File: config.mk
export PLATFORM = ihp-sg13g2
export DESIGN_NAME = uart_tx_parity_framer_flat
export DESIGN_NICKNAME = d
export VERILOG_FILES = /design/src/rtl/uart_tx_parity_framer_pkg.sv /design/src/rtl/uart_tx_parity_framer_if.sv /design/src/rtl/uart_tx_parity_framer_parity_calc.sv /design/src/rtl/uart_tx_parity_framer.sv /design/src/flat_wrapper.sv
export SDC_FILE = /design/constraint.sdc
export NUM_CORES = 1
export LEC_CHECK = 0
export ABC_AREA = 0
export BUFFER_PORTS_ARGS = -buffer_cell sg13g2_buf_2
export CAP_MARGIN = 15
export CORE_MARGIN = 17
export CORE_UTILIZATION = 36
export DETAILED_ROUTE_END_ITERATION = 10
export MAX_ROUTING_LAYER = Metal4
export PLACE_DENSITY_LB_ADDON = 0.08
export SETUP_SLACK_MARGIN = 0.05
export SLEW_MARGIN = 20
export SYNTH_ARGS = -nofsm -noshare
export SYNTH_HDL_FRONTEND = slang
export SYNTH_SLANG_ARGS = --single-unit
File: constraint.sdc
create_clock -name clk -period 1.05 [get_ports clk]
set_input_delay 0.1575 -clock clk [delete_from_list [all_inputs] [get_ports clk]]
set_output_delay 0.1575 -clock clk [all_outputs]
set_load 0.01 [all_outputs]
File: src/rtl/uart_tx_parity_framer_pkg.sv
// Shared UART definitions: frame FSM encoding, idle line level and parity modes.
package uart_pkg;

   typedef enum logic [2:0] {
      StIdle   = 3'd0,
      StStart  = 3'd1,
      StData   = 3'd2,
      StParity = 3'd3,
      StStop   = 3'd4
   } state_e;

   localparam logic IDLE_LEVEL  = 1'b1;
   localparam logic PARITY_EVEN = 1'b0;
   localparam logic PARITY_ODD  = 1'b1;

endpackage

File: src/rtl/uart_tx_parity_framer_if.sv
// Load/ready handshake and serial-line bundle for the UART TX framer.
// Optional UART_PARITY_INJECT_EN adds the inject_err request line.
interface uart_tx_parity_framer_if #(
   parameter int unsigned DATA_W = 8
) ();

   logic [DATA_W-1:0] tx_data;
   logic              load_data;
   logic              parity_en;
   logic              parity_odd;
`ifdef UART_PARITY_INJECT_EN
   logic              inject_err;
`endif
   logic              tx_ready;
   logic              tx_busy;
   logic              tx_out;
   logic              parity_bit;
   logic              tx_done;

`ifdef UART_PARITY_INJECT_EN
   modport master (
      output tx_data, load_data, parity_en, parity_odd, inject_err,
      input  tx_ready, tx_busy, tx_out, parity_bit, tx_done
   );
   modport slave (
      input  tx_data, load_data, parity_en, parity_odd, inject_err,
      output tx_ready, tx_busy, tx_out, parity_bit, tx_done
   );
`else
   modport master (
      output tx_data, load_data, parity_en, parity_odd,
      input  tx_ready, tx_busy, tx_out, parity_bit, tx_done
   );
   modport slave (
      input  tx_data, load_data, parity_en, parity_odd,
      output tx_ready, tx_busy, tx_out, parity_bit, tx_done
   );
`endif

endinterface

File: src/rtl/uart_tx_parity_framer_parity_calc.sv
// Combinational even/odd parity of a data word; shared with the RX checker.
module uart_parity_calc
   import uart_pkg::*;
#(
   parameter int unsigned DATA_W = 8
) (
   input  logic [DATA_W-1:0] i_data,
   input  logic              i_odd,
   output logic              o_parity
);

   assign o_parity = (^i_data) ^ (i_odd == PARITY_ODD);

endmodule

File: src/rtl/uart_tx_parity_framer.sv
// UART TX framer: start, LSB-first data, optional parity, 1 or 2 stop bits.
// Optional UART_PARITY_INJECT_EN inverts the parity of a frame on request.
module uart_tx_parity_framer
   import uart_pkg::*;
#(
   parameter int unsigned DATA_W       = 8,
   parameter int unsigned CLKS_PER_BIT = 16,
   parameter int unsigned STOP_BITS    = 1
) (
   input logic                    clk,
   input logic                    rst,
   uart_tx_parity_framer_if.slave bus
);

   localparam int unsigned CNT_W = $clog2(CLKS_PER_BIT);
   localparam int unsigned BIT_W = $clog2(DATA_W);

   state_e             r_state_q, r_state_d;
   logic [CNT_W-1:0]   r_cnt_q, r_cnt_d;
   logic [BIT_W-1:0]   r_bit_q, r_bit_d;
   logic [DATA_W-1:0]  r_shift_q, r_shift_d;
   logic               r_par_en_q, r_par_en_d;
   logic               r_par_val_q, r_par_val_d;
   logic               r_stop_q, r_stop_d;
   logic               r_tx_out_q, r_tx_out_d;
   logic               r_busy_q, r_busy_d;
   logic               r_done_q, r_done_d;
   logic               r_pbit_q, r_pbit_d;

   logic w_parity;
   logic w_inject;
   logic w_wrap;

`ifdef UART_PARITY_INJECT_EN
   assign w_inject = bus.inject_err;
`else
   assign w_inject = 1'b0;
`endif

   uart_parity_calc #(
      .DATA_W (DATA_W)
   ) u_parity (
      .i_data   (bus.tx_data),
      .i_odd    (bus.parity_odd),
      .o_parity (w_parity)
   );

   assign w_wrap = (r_cnt_q == CNT_W'(CLKS_PER_BIT - 1));

   always_comb begin
      r_state_d   = r_state_q;
      r_cnt_d     = r_cnt_q;
      r_bit_d     = r_bit_q;
      r_shift_d   = r_shift_q;
      r_par_en_d  = r_par_en_q;
      r_par_val_d = r_par_val_q;
      r_stop_d    = r_stop_q;
      r_tx_out_d  = r_tx_out_q;
      r_busy_d    = r_busy_q;
      r_pbit_d    = r_pbit_q;
      r_done_d    = 1'b0;

      if (r_state_q == StIdle) begin
         if (bus.load_data) begin
            r_state_d   = StStart;
            r_cnt_d     = '0;
            r_shift_d   = bus.tx_data;
            r_par_en_d  = bus.parity_en;
            r_par_val_d = w_parity ^ w_inject;
            r_pbit_d    = bus.parity_en & (w_parity ^ w_inject);
            r_busy_d    = 1'b1;
            r_tx_out_d  = 1'b0;
         end
      end else if (!w_wrap) begin
         r_cnt_d = r_cnt_q + CNT_W'(1);
      end else begin
         r_cnt_d = '0;
         unique case (r_state_q)
            StStart: begin
               r_state_d  = StData;
               r_bit_d    = '0;
               r_tx_out_d = r_shift_q[0];
            end
            StData: begin
               if (r_bit_q == BIT_W'(DATA_W - 1)) begin
                  r_state_d  = r_par_en_q ? StParity : StStop;
                  r_stop_d   = 1'b0;
                  r_tx_out_d = r_par_en_q ? r_par_val_q : IDLE_LEVEL;
               end else begin
                  r_bit_d    = r_bit_q + BIT_W'(1);
                  r_shift_d  = r_shift_q >> 1;
                  r_tx_out_d = r_shift_q[1];
               end
            end
            StParity: begin
               r_state_d  = StStop;
               r_stop_d   = 1'b0;
               r_tx_out_d = IDLE_LEVEL;
            end
            StStop: begin
               if (r_stop_q == 1'(STOP_BITS - 1)) begin
                  r_state_d = StIdle;
                  r_busy_d  = 1'b0;
                  r_done_d  = 1'b1;
               end else begin
                  r_stop_d = 1'b1;
               end
            end
            default: r_state_d = StIdle;
         endcase
      end
   end

   always_ff @(posedge clk or posedge rst) begin
      if (rst) begin
         r_state_q   <= StIdle;
         r_cnt_q     <= '0;
         r_bit_q     <= '0;
         r_shift_q   <= '0;
         r_par_en_q  <= 1'b0;
         r_par_val_q <= 1'b0;
         r_stop_q    <= 1'b0;
         r_tx_out_q  <= IDLE_LEVEL;
         r_busy_q    <= 1'b0;
         r_done_q    <= 1'b0;
         r_pbit_q    <= 1'b0;
      end else begin
         r_state_q   <= r_state_d;
         r_cnt_q     <= r_cnt_d;
         r_bit_q     <= r_bit_d;
         r_shift_q   <= r_shift_d;
         r_par_en_q  <= r_par_en_d;
         r_par_val_q <= r_par_val_d;
         r_stop_q    <= r_stop_d;
         r_tx_out_q  <= r_tx_out_d;
         r_busy_q    <= r_busy_d;
         r_done_q    <= r_done_d;
         r_pbit_q    <= r_pbit_d;
      end
   end

   assign bus.tx_ready   = (r_state_q == StIdle);
   assign bus.tx_busy    = r_busy_q;
   assign bus.tx_out     = r_tx_out_q;
   assign bus.parity_bit = r_pbit_q;
   assign bus.tx_done    = r_done_q;

endmodule

File: src/flat_wrapper.sv
// flat-port wrapper written by rule: the top's interface ports become plain ports
module uart_tx_parity_framer_flat import uart_pkg::*;
#(
   parameter int unsigned DATA_W       = 8,
   parameter int unsigned CLKS_PER_BIT = 16,
   parameter int unsigned STOP_BITS    = 1
)
  (clk, rst, bus_tx_data, bus_load_data, bus_parity_en, bus_parity_odd, bus_tx_ready, bus_tx_busy, bus_tx_out, bus_parity_bit, bus_tx_done);
  uart_tx_parity_framer_if #(.DATA_W(DATA_W)) bus_i ();
  input logic clk;
  input logic rst;
  input wire logic [$bits(bus_i.tx_data)-1:0] bus_tx_data;
  input wire logic [$bits(bus_i.load_data)-1:0] bus_load_data;
  input wire logic [$bits(bus_i.parity_en)-1:0] bus_parity_en;
  input wire logic [$bits(bus_i.parity_odd)-1:0] bus_parity_odd;
  output wire logic [$bits(bus_i.tx_ready)-1:0] bus_tx_ready;
  output wire logic [$bits(bus_i.tx_busy)-1:0] bus_tx_busy;
  output wire logic [$bits(bus_i.tx_out)-1:0] bus_tx_out;
  output wire logic [$bits(bus_i.parity_bit)-1:0] bus_parity_bit;
  output wire logic [$bits(bus_i.tx_done)-1:0] bus_tx_done;
  assign bus_i.tx_data = bus_tx_data;
  assign bus_i.load_data = bus_load_data;
  assign bus_i.parity_en = bus_parity_en;
  assign bus_i.parity_odd = bus_parity_odd;
  assign bus_tx_ready = bus_i.tx_ready;
  assign bus_tx_busy = bus_i.tx_busy;
  assign bus_tx_out = bus_i.tx_out;
  assign bus_parity_bit = bus_i.parity_bit;
  assign bus_tx_done = bus_i.tx_done;
  uart_tx_parity_framer #(.DATA_W(DATA_W), .CLKS_PER_BIT(CLKS_PER_BIT), .STOP_BITS(STOP_BITS)) u_core (.clk(clk), .rst(rst), .bus(bus_i));
endmodule
[Word level (Yosys, flattened, before mapping)]
Cells that the tools add are included.
Word-level totals
  flip-flop bits (word level): 25
  bits in latches: 0
  bits in writable memories: 0
  memory bits (read-only): 0
  output and inout port bits: 5
  memories kept: 0
Cells by class
  $add $sub $neg: 2
  multiply operators: 0
  div/mod/pow operators: 0
  $lt $le $gt $ge: 0
  eq/ne operators: 13
  shift-type cells: 0
  multiplexer cells: 35
  bitwise logic cells: 3
  reductions and logical operators: 15
Operator list (count)
  $mux 8: 5
  $mux 3: 7
  $reduce_and 4->1: 5
  $mux 1: 16
  $mux 4: 3
  $pmux 3 s4: 1
  $ne 2x2->1 const B: 4
  $reduce_bool 2->1: 4
  $reduce_xor 8->1: 1
  $eq 3x2->1 const B: 2
  $eq 3x3->1 const B: 2
  $pmux 1 s3: 2
  $pmux 3 s2: 1
  $add 4x1->4 const B: 1
  $eq 4x4->1 const B: 1
  $reduce_bool 4->1: 1
  $add 3x1->3 const B: 1
  $eq 3x1->1 const B: 1
  $logic_not 3->1: 1
  $ne 3x2->1 const B: 1
  $ne 3x3->1 const B: 1
  $reduce_and 3->1: 1
  $reduce_bool 3->1: 1
  $ne 2x1->1 const B: 1
  other kinds (4): 4

[Logic depth before layout (Yosys ltp)]
Gate-level depths: netlist of run 1.
  word-level depth: 5
  mapped depth: 7
  gate-level depth less buffers: 5

[By module]
A second synthesis of run 1 with hierarchy kept.
Unflattened totals
  cell total of the unflattened synthesis: 133
  area, all modules: 2353.2 um^2
By module, submodules not included
  uart_tx_parity_framer: instances 1, cells an instance 125, area an instance 2237.1 um^2
  uart_parity_calc: instances 1, cells an instance 8, area an instance 116.1 um^2

[Worst setup path after synthesis of run 1]
Ideal clock, no wire load.
  path type: register -> register
  start point: reg u_core.r_state_q[0]
  end point: reg u_core.r_shift_q[2]
  arrival time: 1.031 ns
  required time: 0.928 ns
  setup slack: -0.102 ns
  stages on the path, launching flop included: 7
  buffers on the path: 2
  clock period less this slack: 1.152 ns
  cells stage by stage: dfrbpq_1 buf_16 nor2_2 nand3_1 o21ai_1 buf_8 mux2_1
On the way
  word-level cells in the longest chain between the ends: 3
  elaborated cells between the ends (all ways): 8
  those cells by class: eq/ne (3); mux (1); reduce/logical (4)
Ends and longest elaborated chain
  start, declared: line uart_tx_parity_framer.sv:18  | state_e r_state_q, r_state_d;
  start signal, assigned: line uart_tx_parity_framer.sv:116  | r_state_q <= StIdle;
  start signal, assigned: line uart_tx_parity_framer.sv:128  | r_state_q <= r_state_d;
  $logic_not 3->1 or $eq 3x2->1 (tied branches): line uart_tx_parity_framer.sv:63, uart_tx_parity_framer.sv:78
  $ne 2x2->1 (no source line) or $reduce_bool 2->1 (tied branches)
  $reduce_and 4->1 (no source line)
  end signal, assigned: line uart_tx_parity_framer.sv:131  | r_shift_q <= r_shift_d;
  end, declared: line uart_tx_parity_framer.sv:21  | logic [DATA_W-1:0] r_shift_q, r_shift_d;
Several ways; a longest one is shown, not always the timed one.
A chain may end at the register's enable or synchronous reset.

[Worst setup path in the final report of run 1]
  start point: reg u_core.r_state_q[2]
  end point: reg u_core.r_shift_q[0]
Same word-level chain as after synthesis.

==> flow_summary.toml, run 1 <==
[yosys]
synth_top_area_share = 0.491
syn_area_um2 = 2400
ys_ff_latch = 24
ys_seq_area_frac = 0.491
yosysTopAreaCell = "dfrbpq_1"
syn_inst = 137
netlist_top_cells_area = "dfrbpq_1, o21ai_1, mux2_1, xnor2_1, nand2_1"
yosysWarnings = 1
syn_nets = 150
synth_cell_types = 26
syn_area_per_cell_um2 = 17.5

[placed_design]
hpwl_um = 3240
gp_congestion = 0.591
place_worst_setup_slack_ns = -0.00918
io_buffer_count = 17

[detailed_routing]
routed.top_layer = "Metal4"
wl_metal4_um = 62
wl_metal2_um = 2570
dr_wl_metal3_um = 1880
wirelength_um = 4510
ant_nets = 0
vias = 1114
drt_iter0_drc = 46
dr.pass1.iters = 4
wl_per_cell_um = 23.5
drc = 0
viasPerCell = 5.80

[sta]
drv_fanout = 0
setup_viol = 0
period_needed_ns = 1.03
timing.final.crit_share = 0.977
rsz0062_at_grt = "yes"
finalHoldViolCount = 0
max_freq_mhz = 975
skew_ns = 0.0113
slew_headroom = 0.930
final.setup.worst_slack_ns = 0.0244
tightestPinTransition_ns = 0.176
slew_violations = 0
tns_ns = 0

[finish]
nets = 204
diodes = 0
syn_to_final_growth_pct = 20.4
fin_util = 0.448
layout-drive-gt1-share = 0.245

[outcome]
status = "complete, no violations"

[pwr]
max-vdd-ir-drop_v = 0.00403
leakagePower_uw = 0.236
power_density_nw_per_um2 = 586

[clock_tree]
h-tree-depth = 2
worstSkewPairLatency_ns = 0.20
cts_tree = "built"
clockRootBuffer = "buf_4"
ctsHoldBuffers = 0
numCtsBuffers = 5
clock-sinks = 24
clock_path_buffers = 2
clk_pin_slew_ns = 0.05

[floorplanning]
fp-row-count = 21
die_area_um2 = 13400
pin_count = 18
core_um2 = 6440
initial_core_util = 0.372
die_h_um = 116
fp.dieW_um = 116
nWellTaps = 0

[setup_path]
cp.required_ns = 1.13
path_class = "reg -> reg"
worst_setup_path_start_kind = "register"
startpoint = "u_core.r_state_q[2]"
crit_fanout = 7
worst_setup_path_end_kind = "register"
cp.arrival_ns = 1.11
worstReg2RegStart = "u_core.r_state_q[2]"
reg2reg_slack_ns = 0.02

[min_path]
min_from = "bus_tx_data[7]"
hold_class = "in -> reg"

[grt]
grt_max_degree = 9
grt_pass1_vias = 1151
grt_pass1_wl_um = 6920
gr-total-overflow = 0
grt_usage = 0.0642
antenna_found_initial = 0

[flow_run]
maxCapViolations = 0
## path summary, 6_finish.rpt
check / to / cells after the start
worst max-delay path: u_core.r_shift_q[0] / 5
worst min-delay path: u_core.r_shift_q[7] / 3
worst max register to register: u_core.r_shift_q[0] / 5
worst min register to register: u_core.bus.parity_bit / 2
max in group asynchronous: u_core.bus.tx_done / 3
min in group asynchronous: u_core.r_shift_q[4] / 2
## sequential cells by signal, summed over array words and instances (netlist names), 3 cells and up
name and count:
u_core.r_shift_q 8, u_core.r_cnt_q 4, u_core.r_state_q 3, u_core.r_bit_q 3
## layer usage
metal / track usage / vias up
Metal2: 0.114 / 499
Metal5: - / -
Metal3: 0.0737 / 18
Metal1: - / 597
Metal4: 0.00177 / 0
## report_power, final
part           internal, µW  total, µW  switching (µW)
Clock                   208        425             216
Sequential             1190       1190               0
Combinational          37.9       77.2            39.4
## stage by stage
| step | total power (µW) | instance area [µm²] | cells | hold slack, ns |
|---|---|---|---|---|
| 2_1_floorplan | 1250 | 2410 | 137 | 0.263 |
| 3_3_place_gp | 1280 | 2630 | 172 | 0.271 |
| 3_5_place_dp | 1280 | 2630 | 172 | 0.280 |
| 4_1_cts | 1710 | 2770 | 185 | 0.154 |
| 5_1_grt | 1750 | 2890 | 192 | 0.169 |
| 6_report | 1690 | 2890 | 192 | 0.156 |
## critical path, stage by stage, from the launching register on
cell	delay (ns)
dfrbpq_2	0.21
nor2_2	0.07
nand3_1	0.13
o21ai_1	0.16
buf_4	0.16
mux2_2	0.18
## layout make-up
type                       count  area [µm²]
multi-input combinational     98        1070
fill                         404        3550
clock buffer                   8        94.3
timing repair buffer          52         481
inverter                      10        56.2
sequential                    24        1180
## Yosys cell counts (all sizes together)
master and number:
nor3 4, nand3 6, o21ai 19, a21oi 8, nand3b 1, or2 1
a21o 3, inv 10, and2 2, mux2 11, dfrbpq 24, xor2 2
nor2 8, and3 1, buf 5, xnor2 7, nand2b 3, nand4 4
nand2 13, nor2b 5
## cell usage in the layout, fill, tap and decap left out, types with 7 or more instances in the layout
cell type / Yosys / layout
buf_1: 1 / 28
buf_2: 0 / 22
dfrbpq_1: 24 / 21
o21ai_1: 19 / 19
nand2_1: 12 / 10
inv_1: 10 / 9
mux2_1: 9 / 9
nor2_1: 7 / 7
xnor2_1: 7 / 7
buf_4: 0 / 7
## repair_timing
item	in CTS	in global routing
gates cloned	0	0
setup buffers	5	7
gates resized for setup	4	11
endpoints found under the setup margin	8	21
pin swaps	5	4
## logic make-up (layout without fill, tap and decap cells)
group           Yosys count  count (layout)  share of synthesized area
mux                      11              11                     0.0848
simple gates             48              48                      0.178
xor+xnor                  9               9                     0.0545
buf+inv                  15              70                     0.0742
compound gates           30              30                      0.118
flops                    24              24                      0.491
Power figures use the tool's default switching activity.
==> run 2: changes to the inputs <==
--- a/config.mk
+++ b/config.mk
@@ -13,6 +13,7 @@
 export DETAILED_ROUTE_END_ITERATION = 10
 export MAX_ROUTING_LAYER = Metal4
 export PLACE_DENSITY_LB_ADDON = 0.08
+export REMOVE_ABC_BUFFERS = 1
 export SETUP_SLACK_MARGIN = 0.05
 export SLEW_MARGIN = 20
 export SYNTH_ARGS = -nofsm -noshare
==> run 2 against run 1 <==
Against the previous run:
- routed wire length shrank 4.6%
- clock-buffer cell count fell by 3
- clock skew shrank 0.0076 ns
==> flow_summary.toml, run 2 (synthesis gave the netlist of run 1 again) <==
[setup_path]
worst_setup_path_start_kind = "register"
cp.required_ns = 1.13
cp.arrival_ns = 1.12
worst_setup_path_end_kind = "register"
path_class = "reg -> reg"
crit_fanout = 6

[finish]
mostFrequentLayoutCell = "buf_1"
fin_util = 0.462
diodes = 0
nets = 216
n_fill_cell = 404
finalNonFillerCells = 201
top_register = "u_core.r_shift_q"
syn_to_final_growth_pct = 24.1
multi_input_area_um2 = 1070
layout-drive-gt1-share = 0.259
largest_registers = "u_core.r_shift_q x8, u_core.r_cnt_q x4"
ff_latch_area_um2 = 1180
largest_reg_flops = 8
final_cell_mix = "buf_1, buf_2, dfrbpq_1"

[sta]
period_needed_ns = 1.04
setup_viol = 0
max_freq_mhz = 963
tightestPinTransition_ns = 0.205
slew_violations = 0
slew_headroom = 0.918
finalHoldViolCount = 0
skew_ns = 0.00375
drv_fanout = 0
timing.final.crit_share = 0.989
rsz0062_at_grt = "yes"

[clock_tree]
worstSkewPairLatency_ns = 0.20
cts_tree = "built"
clock-sinks = 24
clockRootBuffer = "buf_4"
clk_pin_slew_ns = 0.05
numCtsBuffers = 5
h-tree-depth = 2
clock_path_buffers = 2

[detailed_routing]
drt_iter0_drc = 66
wirelength_um = 4300
ant_nets = 0
vias = 1135
drc = 0
wl_per_cell_um = 21.4
viasPerCell = 5.65
dr.pass1.iters = 4

[pwr]
max-vdd-ir-drop_v = 0.00504
pwr-share-comb = 0.046
leakagePower_uw = 0.232
switching_share = 0.147
p_clk_frac = 0.230
power.switching_uw = 242
p_int_uw = 1400
pwr-share-seq = 0.724
power_density_nw_per_um2 = 553

[floorplanning]
die_area_um2 = 13400
fp.dieW_um = 116
fp-row-count = 21
die_h_um = 116
core_um2 = 6440
nWellTaps = 0
initial_core_util = 0.372
pin_count = 18

[grt]
grt_pass1_wl_um = 6920
grt_usage = 0.0639
grt_max_degree = 9
gr-total-overflow = 0
antenna_found_initial = 0
grt_pass1_vias = 1179

[flow_run]
maxCapViolations = 0

[placed_design]
io_buffer_count = 17
place_inst = 176
gp_congestion = 0.578
hpwl_um = 3260

[outcome]
status = "complete, no violations"

[min_path]
hold_class = "in -> reg"
==> run 2: changes by cell type in the layout (fill, tap and decap cells not counted), moves of 2 or more <==
cell     before  now
buf_1        28   33
a21oi_2       3    0
nor2_2        1    4
buf_2        22   25
nor2_1        7    4
buf_8         3    5
a21oi_1       5    8
==> run 2: worst max-delay path: stages (launching register included) <==
cell      delay (ns)
dfrbpq_2        0.21
nor3_2          0.14
buf_2           0.12
buf_8           0.08
nand3_1         0.11
or2_1           0.13
mux2_1          0.11
nand2_1         0.03
==> run 2: worst paths after layout <==
check                      slack (ns)                start  cells past startpoint                     to
max                              0.01  u_core.r_state_q[1]                      7  u_core.bus.parity_bit
min                              0.15       bus_tx_data[7]                      3    u_core.r_shift_q[7]
max reg2reg                      0.01  u_core.r_state_q[1]                      7  u_core.bus.parity_bit
min reg2reg                      0.29   u_core.r_par_val_q                      2     u_core.r_par_val_q
max in group asynchronous        0.47                  rst                      3    u_core.r_shift_q[6]
min in group asynchronous        0.31                  rst                      2    u_core.r_state_q[0]
==> run 2: layout make-up <==
type | instances | share of cell area
inverter | 10 | 0.0189
clock buffer | 5 | 0.0244
multi-input combinational | 98 | 0.358
sequential | 24 | 0.398
timing repair buffer | 64 | 0.201
==> run 2: power by group through the flow <==
stage / Sequential, µW / Clock, µW / Combinational, µW
after floorplan: 1200 / 0 / 45.1
after global placement: 1200 / 0 / 75.9
after detailed placement: 1200 / 0 / 76.8
after CTS: 1190 / 388 / 77.4
after global routing: 1190 / 424 / 83.1
final: 1190 / 379 / 75.7
==> run 2: per-layer routing <==
layer	wire length (µm)	track usage
Metal5	0	-
Metal3	1740	0.0702
Metal4	22	0.00141
Metal2	2540	0.118
==> run 2: repair_timing <==
item / CTS / global route
hold buffers: 0 / 0
setup buffers: 9 / 12
pin swaps: 5 / 11
resized for setup: 11 / 16
setup endpoints to repair: 12 / 19
==> run 2: stage by stage <==
stage / setup slack (ns) / setup TNS, ns / power, µW / cell area, µm² / hold slack, ns
2_1_floorplan: -0.476 / -5.03 / 1250 / 2270 / 0.256
3_5_place_dp: -0.0197 / -0.0197 / 1280 / 2630 / 0.281
4_1_cts: 0.0117 / 0 / 1660 / 2790 / 0.145
3_3_place_gp: -0.0253 / -0.0323 / 1280 / 2630 / 0.281
6_report: 0.0120 / 0 / 1650 / 2980 / 0.147
5_1_grt: -0.0888 / -0.603 / 1700 / 2980 / 0.148
==> run 3: changes to the inputs <==
--- a/config.mk
+++ b/config.mk
@@ -8,6 +8,7 @@
 export ABC_AREA = 0
 export BUFFER_PORTS_ARGS = -buffer_cell sg13g2_buf_2
 export CAP_MARGIN = 15
+export CORE_ASPECT_RATIO = 1.25
 export CORE_MARGIN = 17
 export CORE_UTILIZATION = 36
 export DETAILED_ROUTE_END_ITERATION = 10
==> run 3 against run 2 <==
Against the previous run:
- first-iteration DRC count fell by 52%
- critical path type unchanged
- clock-buffer cell count did not move
- global-route usage fell by 0.26 points
- clock skew fell by 0.0027 ns
==> flow_summary.toml, run 3 (synthesis gave the netlist of run 1 again) <==
[placed_design]
gp_congestion = 0.575
place_worst_setup_slack_ns = -0.0193
hpwl_um = 3100
io_buffer_count = 17

[sta]
slew_violations = 0
drv_fanout = 0
timing.final.crit_share = 0.975
max_freq_mhz = 976
final.setup.worst_slack_ns = 0.0259
period_needed_ns = 1.02
slew_headroom = 0.922
finalHoldViolCount = 0
tightestPinTransition_ns = 0.196
rsz0062_at_grt = "yes"
skew_ns = 0.00106
tns_ns = 0
setup_viol = 0

[setup_path]
worst_setup_path_start_kind = "register"
cp.required_ns = 1.13
worst_setup_path_end_kind = "register"
cp.arrival_ns = 1.10
crit_fanout = 4
path_class = "reg -> reg"

[grt]
gr-total-overflow = 0
antenna_found_initial = 0
grt_usage = 0.0613
grt_pass1_wl_um = 6480
grt_pass1_vias = 1111
grt_max_degree = 9

[detailed_routing]
drt_iter0_drc = 32
viasPerCell = 5.51
wl_per_cell_um = 20.8
ant_nets = 0
wirelength_um = 4160
dr.pass1.iters = 4
vias = 1101
drc = 0

[clock_tree]
cts_tree = "built"
clockRootBuffer = "buf_4"
worstSkewPairLatency_ns = 0.19
h-tree-depth = 2
clk_pin_slew_ns = 0.04
numCtsBuffers = 5
clock-sinks = 24
ctsHoldBuffers = 0
clock_path_buffers = 2

[finish]
syn_to_final_growth_pct = 23.2
diodes = 0
final_cell_mix = "buf_2, buf_1, dfrbpq_1"
n_fill_cell = 386
layout-drive-gt1-share = 0.270
top_register = "u_core.r_shift_q"
largest_reg_flops = 8
largest_registers = "u_core.r_shift_q x8, u_core.r_cnt_q x4"
nets = 215

[pwr]
power_density_nw_per_um2 = 555
max-vdd-ir-drop_v = 0.00416
leakagePower_uw = 0.225

[flow_run]
maxCapViolations = 0

[floorplanning]
die_area_um2 = 13400
fp-row-count = 23
pin_count = 18
initial_core_util = 0.380
die_h_um = 125
core_um2 = 6300
fp.dieW_um = 107
nWellTaps = 0

[outcome]
status = "complete, no violations"

[min_path]
hold_class = "in -> reg"
==> run 3: cell count changes in the layout (fill, tap and decap cells not counted), sizes merged <==
cell	change
buf	-1
==> run 3: layout make-up <==
| class | count | area [µm²] | share of cell area |
|---|---|---|---|
| clock buffers | 5 | 72.6 | 0.0246 |
| flip-flops and latches | 24 | 1180 | 0.400 |
| repair buffers | 63 | 573 | 0.194 |
| multi-input cells | 98 | 1070 | 0.362 |
| inverters | 10 | 56.2 | 0.0191 |
==> run 3: where the power goes <==
group          switching, µW  internal, µW  total, µW
combinational           39.4          37.4       76.9
sequential                 0          1190       1190
clock                    192           176        368
total                    232          1410       1640
==> run 3: worst paths after layout <==
check	slack, ns	cells past startpoint	from	endpoint
worst max-delay path	0.03	7	u_core.r_state_q[2]	u_core.r_state_q[2]
worst min-delay path	0.16	3	bus_tx_data[7]	u_core.r_shift_q[7]
worst max register to register	0.03	7	u_core.r_state_q[2]	u_core.r_state_q[2]
worst min register to register	0.30	2	u_core.r_par_val_q	u_core.r_par_val_q
max in group asynchronous	0.53	3	rst	u_core.r_par_val_q
min in group asynchronous	0.32	2	rst	u_core.r_shift_q[7]
==> run 3: what timing repair did <==
item | in CTS | in global routing
pin swaps | 7 | 11
setup buffers | 6 | 14
endpoints found under the setup margin | 13 | 20
gates resized for setup | 5 | 21
==> run 3: through the flow <==
stage	total power (µW)	util	std cells	hold slack, ns	cell area [µm²]
5_1_grt	1690	0.468	200	0.153	2950
2_1_floorplan	1250	-	132	0.256	2270
6_report	1640	0.468	200	0.160	2950
3_5_place_dp	1280	0.417	175	0.277	2630
3_3_place_gp	1280	0.417	175	0.271	2630
4_1_cts	1650	0.437	186	0.159	2750
==> run 3: layer usage <==
layer,wire length [µm],track usage,vias to the layer above
Metal5,0,-,-
Metal2,2440,0.107,486
Metal3,1700,0.0738,4
Metal1,-,-,611
Metal4,12,0,0
==> run 3: critical path, stage by stage, from the launching register on <==
cell and delay (ns):
dfrbpq_2 0.21, nor3_2 0.12, buf_2 0.12, nand2_2 0.05, buf_2 0.08, o21ai_1 0.08, nand2_2 0.10, mux2_1 0.15
